## config.mk

```make
export PLATFORM = asap7
export DESIGN_NAME = core_bus_arbiter_flat
export DESIGN_NICKNAME = d
export VERILOG_FILES = /design/src/rtl/core_bus_arbiter_if.sv /design/src/rtl/core_bus_arbiter.sv /design/src/flat_wrapper.sv
export SDC_FILE = /design/constraint.sdc
export NUM_CORES = 1
export LEC_CHECK = 0
export BUFFER_PORTS_ARGS = -buffer_cell BUFx3_ASAP7_75t_R
export CAP_MARGIN = 10
export CORE_MARGIN = 2
export CORE_UTILIZATION = 30
export CORNER = WC
export CTS_CLUSTER_SIZE = 12
export DETAILED_ROUTE_END_ITERATION = 10
export GPL_ROUTABILITY_DRIVEN = 1
export GPL_TIMING_DRIVEN = 0
export PLACE_DENSITY_LB_ADDON = 0.15
export SYNTH_ARGS = -nofsm -noshare
export SYNTH_HDL_FRONTEND = slang
export SYNTH_SLANG_ARGS = --single-unit
```

## constraint.sdc

```tcl
# times in ps, capacitances in fF
create_clock -name clk -period 595 [get_ports clk]
set_input_delay 59.5 -clock clk [delete_from_list [all_inputs] [get_ports clk]]
set_output_delay 59.5 -clock clk [all_outputs]
set_load 1 [all_outputs]
```

## src/rtl/core_bus_arbiter_if.sv

```systemverilog
// -----------------------------------------------------------------------------
// core_bus_arbiter_if
// Bundles the signals around the core bus arbiter:
//   ibus : i_valid, i_addr           -> arbiter ; i_data_ok, i_rdata -> core
//   dbus : d_valid, d_addr, d_size,
//          d_strobe, d_wdata          -> arbiter ; d_data_ok, d_rdata -> core
//   mem  : m_valid, m_is_write, m_addr, m_size, m_strobe, m_wdata -> memory
//          m_ready, m_rdata           -> arbiter
// Modport 'slave' is the arbiter's view. Modport 'master' is the view of the
// surrounding core and memory model, which drive the requests and responses.
// -----------------------------------------------------------------------------
interface core_bus_arbiter_if;
  logic        i_valid;
  logic [63:0] i_addr;
  logic        i_data_ok;
  logic [31:0] i_rdata;

  logic        d_valid;
  logic [63:0] d_addr;
  logic [2:0]  d_size;
  logic [7:0]  d_strobe;
  logic [63:0] d_wdata;
  logic        d_data_ok;
  logic [63:0] d_rdata;

  logic        m_valid;
  logic        m_is_write;
  logic [63:0] m_addr;
  logic [2:0]  m_size;
  logic [7:0]  m_strobe;
  logic [63:0] m_wdata;
  logic        m_ready;
  logic [63:0] m_rdata;

  modport slave (
    input  i_valid, i_addr,
    output i_data_ok, i_rdata,
    input  d_valid, d_addr, d_size, d_strobe, d_wdata,
    output d_data_ok, d_rdata,
    output m_valid, m_is_write, m_addr, m_size, m_strobe, m_wdata,
    input  m_ready, m_rdata
  );

  modport master (
    output i_valid, i_addr,
    input  i_data_ok, i_rdata,
    output d_valid, d_addr, d_size, d_strobe, d_wdata,
    input  d_data_ok, d_rdata,
    input  m_valid, m_is_write, m_addr, m_size, m_strobe, m_wdata,
    output m_ready, m_rdata
  );
endinterface

```

## src/rtl/core_bus_arbiter.sv

```systemverilog
// -----------------------------------------------------------------------------
// core_bus_arbiter
// Shares one downstream single-beat memory bus between the instruction-fetch
// port (ibus) and the data port (dbus). Ties are broken round-robin; every
// transaction runs IDLE -> BUSY -> DONE so at most one issues every 3 cycles.
// Ports:
//   clk    : rising-edge clock
//   reset  : asynchronous, active-low reset
//   bus    : core_bus_arbiter_if.slave (ibus, dbus and memory-side signals)
// Parameter:
//   DATA_FIRST : 1 = dbus wins the first tie after reset, 0 = ibus does.
// All outputs come straight from flops.
// -----------------------------------------------------------------------------
module core_bus_arbiter #(
  parameter bit DATA_FIRST = 1'b1
) (
  input  logic                clk,
  input  logic                reset,
  core_bus_arbiter_if.slave   bus
);

  typedef enum logic [1:0] {
    ST_IDLE = 2'd0,
    ST_BUSY = 2'd1,
    ST_DONE = 2'd2
  } state_e;

  localparam logic OWN_IBUS = 1'b0;
  localparam logic OWN_DBUS = 1'b1;
  // 'last' starts on the port that should lose the first tie.
  localparam logic LAST_RST = DATA_FIRST ? OWN_IBUS : OWN_DBUS;

  // Picks the 32-bit instruction out of the 64-bit beat.
  function automatic logic [31:0] ibus_word(input logic [63:0] beat, input logic hi);
    logic [31:0] word;
    if (hi) begin
      word = beat[63:32];
    end else begin
      word = beat[31:0];
    end
    return word;
  endfunction

  state_e      state_q, state_d;
  logic        last_q, last_d;
  logic        owner_q, owner_d;
  logic        m_valid_q, m_valid_d;
  logic        m_is_write_q, m_is_write_d;
  logic [63:0] m_addr_q, m_addr_d;
  logic [2:0]  m_size_q, m_size_d;
  logic [7:0]  m_strobe_q, m_strobe_d;
  logic [63:0] m_wdata_q, m_wdata_d;
  logic        i_data_ok_q, i_data_ok_d;
  logic        d_data_ok_q, d_data_ok_d;
  logic [31:0] i_rdata_q, i_rdata_d;
  logic [63:0] d_rdata_q, d_rdata_d;
  logic        grant_dbus_s;

  // Next-state, grant selection and output register inputs.
  always_comb begin
    state_d      = state_q;
    last_d       = last_q;
    owner_d      = owner_q;
    m_valid_d    = 1'b0;
    m_is_write_d = m_is_write_q;
    m_addr_d     = m_addr_q;
    m_size_d     = m_size_q;
    m_strobe_d   = m_strobe_q;
    m_wdata_d    = m_wdata_q;
    i_data_ok_d  = 1'b0;
    d_data_ok_d  = 1'b0;
    i_rdata_d    = i_rdata_q;
    d_rdata_d    = d_rdata_q;
    // dbus wins when it is alone, or on a tie when ibus was served last.
    grant_dbus_s = bus.d_valid & (~bus.i_valid | (last_q == OWN_IBUS));

    case (state_q)
      ST_IDLE: begin
        if (bus.i_valid | bus.d_valid) begin
          state_d   = ST_BUSY;
          m_valid_d = 1'b1;
          owner_d   = grant_dbus_s;
          last_d    = grant_dbus_s;
          if (grant_dbus_s) begin
            m_addr_d     = bus.d_addr;
            m_size_d     = bus.d_size;
            m_strobe_d   = bus.d_strobe;
            m_wdata_d    = bus.d_wdata;
            m_is_write_d = |bus.d_strobe;
          end else begin
            m_addr_d     = bus.i_addr;
            m_size_d     = 3'd2;
            m_strobe_d   = 8'h00;
            m_wdata_d    = 64'd0;
            m_is_write_d = 1'b0;
          end
        end else begin
          state_d = ST_IDLE;
        end
      end
      ST_BUSY: begin
        // Request fields are frozen here; core-side inputs are not looked at.
        if (bus.m_ready) begin
          state_d = ST_DONE;
          if (owner_q == OWN_DBUS) begin
            d_data_ok_d = 1'b1;
            d_rdata_d   = bus.m_rdata;
          end else begin
            i_data_ok_d = 1'b1;
            i_rdata_d   = ibus_word(bus.m_rdata, m_addr_q[2]);
          end
        end else begin
          m_valid_d = 1'b1;
        end
      end
      ST_DONE: begin
        // No arbitration here: the owner's valid is still high this cycle.
        state_d = ST_IDLE;
      end
      default: begin
        state_d = ST_IDLE;
      end
    endcase
  end

  // State and output registers, cleared immediately by reset.
  always_ff @(posedge clk or negedge reset) begin
    if (!reset) begin
      state_q      <= ST_IDLE;
      last_q       <= LAST_RST;
      owner_q      <= OWN_IBUS;
      m_valid_q    <= 1'b0;
      m_is_write_q <= 1'b0;
      m_addr_q     <= 64'd0;
      m_size_q     <= 3'd0;
      m_strobe_q   <= 8'h00;
      m_wdata_q    <= 64'd0;
      i_data_ok_q  <= 1'b0;
      d_data_ok_q  <= 1'b0;
      i_rdata_q    <= 32'd0;
      d_rdata_q    <= 64'd0;
    end else begin
      state_q      <= state_d;
      last_q       <= last_d;
      owner_q      <= owner_d;
      m_valid_q    <= m_valid_d;
      m_is_write_q <= m_is_write_d;
      m_addr_q     <= m_addr_d;
      m_size_q     <= m_size_d;
      m_strobe_q   <= m_strobe_d;
      m_wdata_q    <= m_wdata_d;
      i_data_ok_q  <= i_data_ok_d;
      d_data_ok_q  <= d_data_ok_d;
      i_rdata_q    <= i_rdata_d;
      d_rdata_q    <= d_rdata_d;
    end
  end

  assign bus.m_valid    = m_valid_q;
  assign bus.m_is_write = m_is_write_q;
  assign bus.m_addr     = m_addr_q;
  assign bus.m_size     = m_size_q;
  assign bus.m_strobe   = m_strobe_q;
  assign bus.m_wdata    = m_wdata_q;
  assign bus.i_data_ok  = i_data_ok_q;
  assign bus.i_rdata    = i_rdata_q;
  assign bus.d_data_ok  = d_data_ok_q;
  assign bus.d_rdata    = d_rdata_q;

endmodule

```

## src/flat_wrapper.sv

```systemverilog
// flat-port wrapper written by rule: the top's interface ports become plain ports
module core_bus_arbiter_flat 
#(
  parameter bit DATA_FIRST = 1'b1
)
  (clk, reset, bus_i_valid, bus_i_addr, bus_i_data_ok, bus_i_rdata, bus_d_valid, bus_d_addr, bus_d_size, bus_d_strobe, bus_d_wdata, bus_d_data_ok, bus_d_rdata, bus_m_valid, bus_m_is_write, bus_m_addr, bus_m_size, bus_m_strobe, bus_m_wdata, bus_m_ready, bus_m_rdata);
  core_bus_arbiter_if bus_i ();
  input  logic clk;
  input  logic reset;
  input wire logic [$bits(bus_i.i_valid)-1:0] bus_i_valid;
  input wire logic [$bits(bus_i.i_addr)-1:0] bus_i_addr;
  output wire logic [$bits(bus_i.i_data_ok)-1:0] bus_i_data_ok;
  output wire logic [$bits(bus_i.i_rdata)-1:0] bus_i_rdata;
  input wire logic [$bits(bus_i.d_valid)-1:0] bus_d_valid;
  input wire logic [$bits(bus_i.d_addr)-1:0] bus_d_addr;
  input wire logic [$bits(bus_i.d_size)-1:0] bus_d_size;
  input wire logic [$bits(bus_i.d_strobe)-1:0] bus_d_strobe;
  input wire logic [$bits(bus_i.d_wdata)-1:0] bus_d_wdata;
  output wire logic [$bits(bus_i.d_data_ok)-1:0] bus_d_data_ok;
  output wire logic [$bits(bus_i.d_rdata)-1:0] bus_d_rdata;
  output wire logic [$bits(bus_i.m_valid)-1:0] bus_m_valid;
  output wire logic [$bits(bus_i.m_is_write)-1:0] bus_m_is_write;
  output wire logic [$bits(bus_i.m_addr)-1:0] bus_m_addr;
  output wire logic [$bits(bus_i.m_size)-1:0] bus_m_size;
  output wire logic [$bits(bus_i.m_strobe)-1:0] bus_m_strobe;
  output wire logic [$bits(bus_i.m_wdata)-1:0] bus_m_wdata;
  input wire logic [$bits(bus_i.m_ready)-1:0] bus_m_ready;
  input wire logic [$bits(bus_i.m_rdata)-1:0] bus_m_rdata;
  assign bus_i.i_valid = bus_i_valid;
  assign bus_i.i_addr = bus_i_addr;
  assign bus_i_data_ok = bus_i.i_data_ok;
  assign bus_i_rdata = bus_i.i_rdata;
  assign bus_i.d_valid = bus_d_valid;
  assign bus_i.d_addr = bus_d_addr;
  assign bus_i.d_size = bus_d_size;
  assign bus_i.d_strobe = bus_d_strobe;
  assign bus_i.d_wdata = bus_d_wdata;
  assign bus_d_data_ok = bus_i.d_data_ok;
  assign bus_d_rdata = bus_i.d_rdata;
  assign bus_m_valid = bus_i.m_valid;
  assign bus_m_is_write = bus_i.m_is_write;
  assign bus_m_addr = bus_i.m_addr;
  assign bus_m_size = bus_i.m_size;
  assign bus_m_strobe = bus_i.m_strobe;
  assign bus_m_wdata = bus_i.m_wdata;
  assign bus_i.m_ready = bus_m_ready;
  assign bus_i.m_rdata = bus_m_rdata;
  core_bus_arbiter #(.DATA_FIRST(DATA_FIRST)) u_core (.clk(clk), .reset(reset), .bus(bus_i));
endmodule
```

==> impl_metrics.yaml <==
outcome:
  status: "completed"
sta:
  hold-worst-slack_ps: 10.82
  min_period_ps: 489.2
  tightest_slew_ps: 210.5
  setup_viol: 0
  rsz0062_at_grt: "false"
  min_period_over_period_pct: 82.21
  setup_ws_ps: 105.8
  clock_skew_ps: 12.19
  slew_viol_final: 0
  max_freq_mhz: 2044
  relSlewSlack_pct: 34.22
  hold_viol_final: 0
cells_and_area:
  finish.instance_area_um2: 273.2
  syn_to_final_growth_pct: 60.75
  instances_no_fill: 2601
  layout-drive-gt1-share_pct: 51.83
  fillers: 2939
  final_nets: 2699
  diodes: 0
floorplan:
  io_pins: 511
  die-area_um2: 772.8
  fp.coreArea_um2: 556.9
  fp-row-count: 87
  start_util_pct: 30.52
  die_h_um: 27.80
  chipWidth_um: 27.80
yosys:
  syn_avg_cell_area_um2: 0.1437
  synth_top_cell_by_area: "DFFASRHQNx1"
  synth_cells: 1183
  synth_area_um2: 169.9
  synthTopCellsByArea: "DFFASRHQNx1 54%, INVx1 7.2%, AOI21x1 6.7%"
  ys_seq_area_share_pct: 53.98
  yosys_warnings: 1
  synth_top_area_share_pct: 53.98
  ys_ff_latch: 242
  synth_cell_types: 20
clock_tree:
  cts_hold_buf: 428
  cts_resized: 0
  clk_path_buf_depth: 3
  cts_tree: "done"
  root_buffer: "BUFx8"
  clk_pin_slew_ps: 18
  cts_setup_buffers: 0
  cts_buffers: 24
  htreeDepth: 1
  cts_sinks: 242
  clock_latency_ps: 131
placement:
  dp.cells: 2111
  placed_area_um2: 231.6
  port_buffers: 510
  gp_congestion: 0.5746
  dpl.hpwl_um: 4698
  place_ws_ps: 136.5
setup_path:
  cpMostUsedCell: "BUFx2"
  slowest_stage: "DFFASRHQNx1"
  path_cells: "INVx1, BUFx2, BUFx2, BUFx3"
  cp_max_fo: 10
  crit_arrival_ps: 430
  worstSetupPathType: "register to output pin"
  cp.required_ps: 536
  cp-start-kind: "register"
  cp-end-kind: "output pin"
  slowest_delay_ps: 106
grt:
  grt_pass1_vias: 15000
  grt_usage_pct: 9.220
  grt_max_degree: 83
  grt_pass1_wl_um: 8927
  grt.overflow.total: 0
drt:
  drt_first_pass_iters: 4
  postRouteWirelength_um: 6157
  ant_nets: 0
  vias_per_cell: 6.129
  wl_per_cell_um: 2.367
  vias: 15940
  wl_m3_um: 2686
  route.m4.wl_um: 845
  wl_m2_um: 2100
  drt_iter0_markers: 276
  drcViolationCount: 0
pwr:
  p_leak_nw: 2880
  power.total_mw: 2.282
  vdd_drop_max_uv: 2092
  p_per_area_nw_per_um2: 8354
flow_run:
  cap_violations: 0
hold_path:
  hp-class: "primary input to register"
-- final cells by class --
type / count / area (µm²) / area share (%)
sequential: 242 / 91.74 / 33.58
timing repair buffer: 977 / 79.90 / 29.25
inverter: 279 / 12.23 / 4.478
clock inverter: 1 / 0.1458 / 0.05337
multi-input combinational: 506 / 54.15 / 19.82
tap: 174 / 5.074 / 1.857
buffer: 155 / 11.78 / 4.312
tie: 242 / 10.59 / 3.875
clock buffer: 25 / 7.582 / 2.775
-- path summary, 6_finish.rpt --
kind | from | to | slack [ps] | cells past startpoint
setup / recovery | u_core.bus.m_addr[2]$_DFFE_PN0P_ | bus_m_addr[2] | 106 | 4
hold / removal | bus_d_wdata[56] | u_core.bus.m_wdata[56]$_DFFE_PN0P_ | 11 | 4
setup reg to reg | u_core.owner_q$_DFFE_PN0P_ | u_core.bus.m_addr[43]$_DFFE_PN0P_ | 106 | 7
hold reg to reg | u_core.bus.i_rdata[1]$_DFFE_PN0P_ | u_core.bus.i_rdata[1]$_DFFE_PN0P_ | 83 | 1
max in group asynchronous | reset | u_core.bus.m_addr[7]$_DFFE_PN0P_ | 252 | 6
min in group asynchronous | reset | u_core.bus.d_rdata[48]$_DFFE_PN0P_ | 11 | 3
-- synth_stat cells --
master,number
AND2x2,66
AND3x1,1
AO21x1,66
AO32x1,75
AOI21x1,97
AOI22x1,65
BUFx2,130
BUFx3,23
BUFx6f,2
DFFASRHQNx1,242
INVx1,278
INVx3,1
NAND2x1,98
NAND2x2,1
OA211x2,32
OAI21x1,1
OR3x1,1
OR4x1,2
OR5x1,1
TIEHIx1,1
-- cell usage in the layout, fill, tap and decap left out, drive strengths merged --
cell type and instances:
OR4 2, AND2 66, OR5 1, AO32 75, AOI22 65, TIEHI 242
AND3 1, AOI21 97, NAND2 99, OR3 1, OA211 32, INV 280
DFFASRHQN 242, BUF 1157, OAI21 1, AO21 66
-- registers in the layout, indices dropped and copies added, names as in the netlist --
name and cells:
u_core.bus.d_data_ok 1, u_core.bus.m_valid 1, u_core.bus.i_data_ok 1, u_core.bus.m_strobe 8
u_core.bus.m_size 3, u_core.bus.m_addr 64, u_core.bus.m_wdata 64, u_core.bus.d_rdata 64
u_core.bus.i_rdata 32, u_core.owner_q 1, u_core.bus.m_is_write 1, u_core.state_q 2
-- cells by family after synthesis --
logic type      Yosys count  share of synthesized area (%)
compound gates          336                          23.04
buf+inv                 434                          14.13
flops                   242                          53.98
other cells               1                        0.02574
simple gates            170                          8.819
-- worst max-delay path: cells and delay by family (launching register included) --
family	cells	cell delay, ps
flip-flops	1	106
buffers and inverters	4	190
-- power by group --
part           internal, mW  switching [mW]  total, mW
clock network         0.213           0.145      0.358
logic                 0.638           0.541       1.18
registers             0.653          0.0897      0.743
total                  1.50           0.776       2.28
-- metal layers --
metal  up-vias  track usage, %  part of all wire, %
M4         349           5.250                   14
M7           -               0                    0
M3        1126           17.22                   44
M5           4           4.101                  8.3
M2        8513           19.04                   34
M1        5950               -                    -
M6           0               0                 0.19
-- metrics by stage --
stage / setup TNS [ps] / utilization (%)
finish: 0 / 49.06
global route: 0 / 49.06
CTS: 0 / 48.59
detailed placement: 0 / 41.60
global placement: -3501 / 41.33
floorplan: 0 / -
Power figures use the tool's default switching activity.
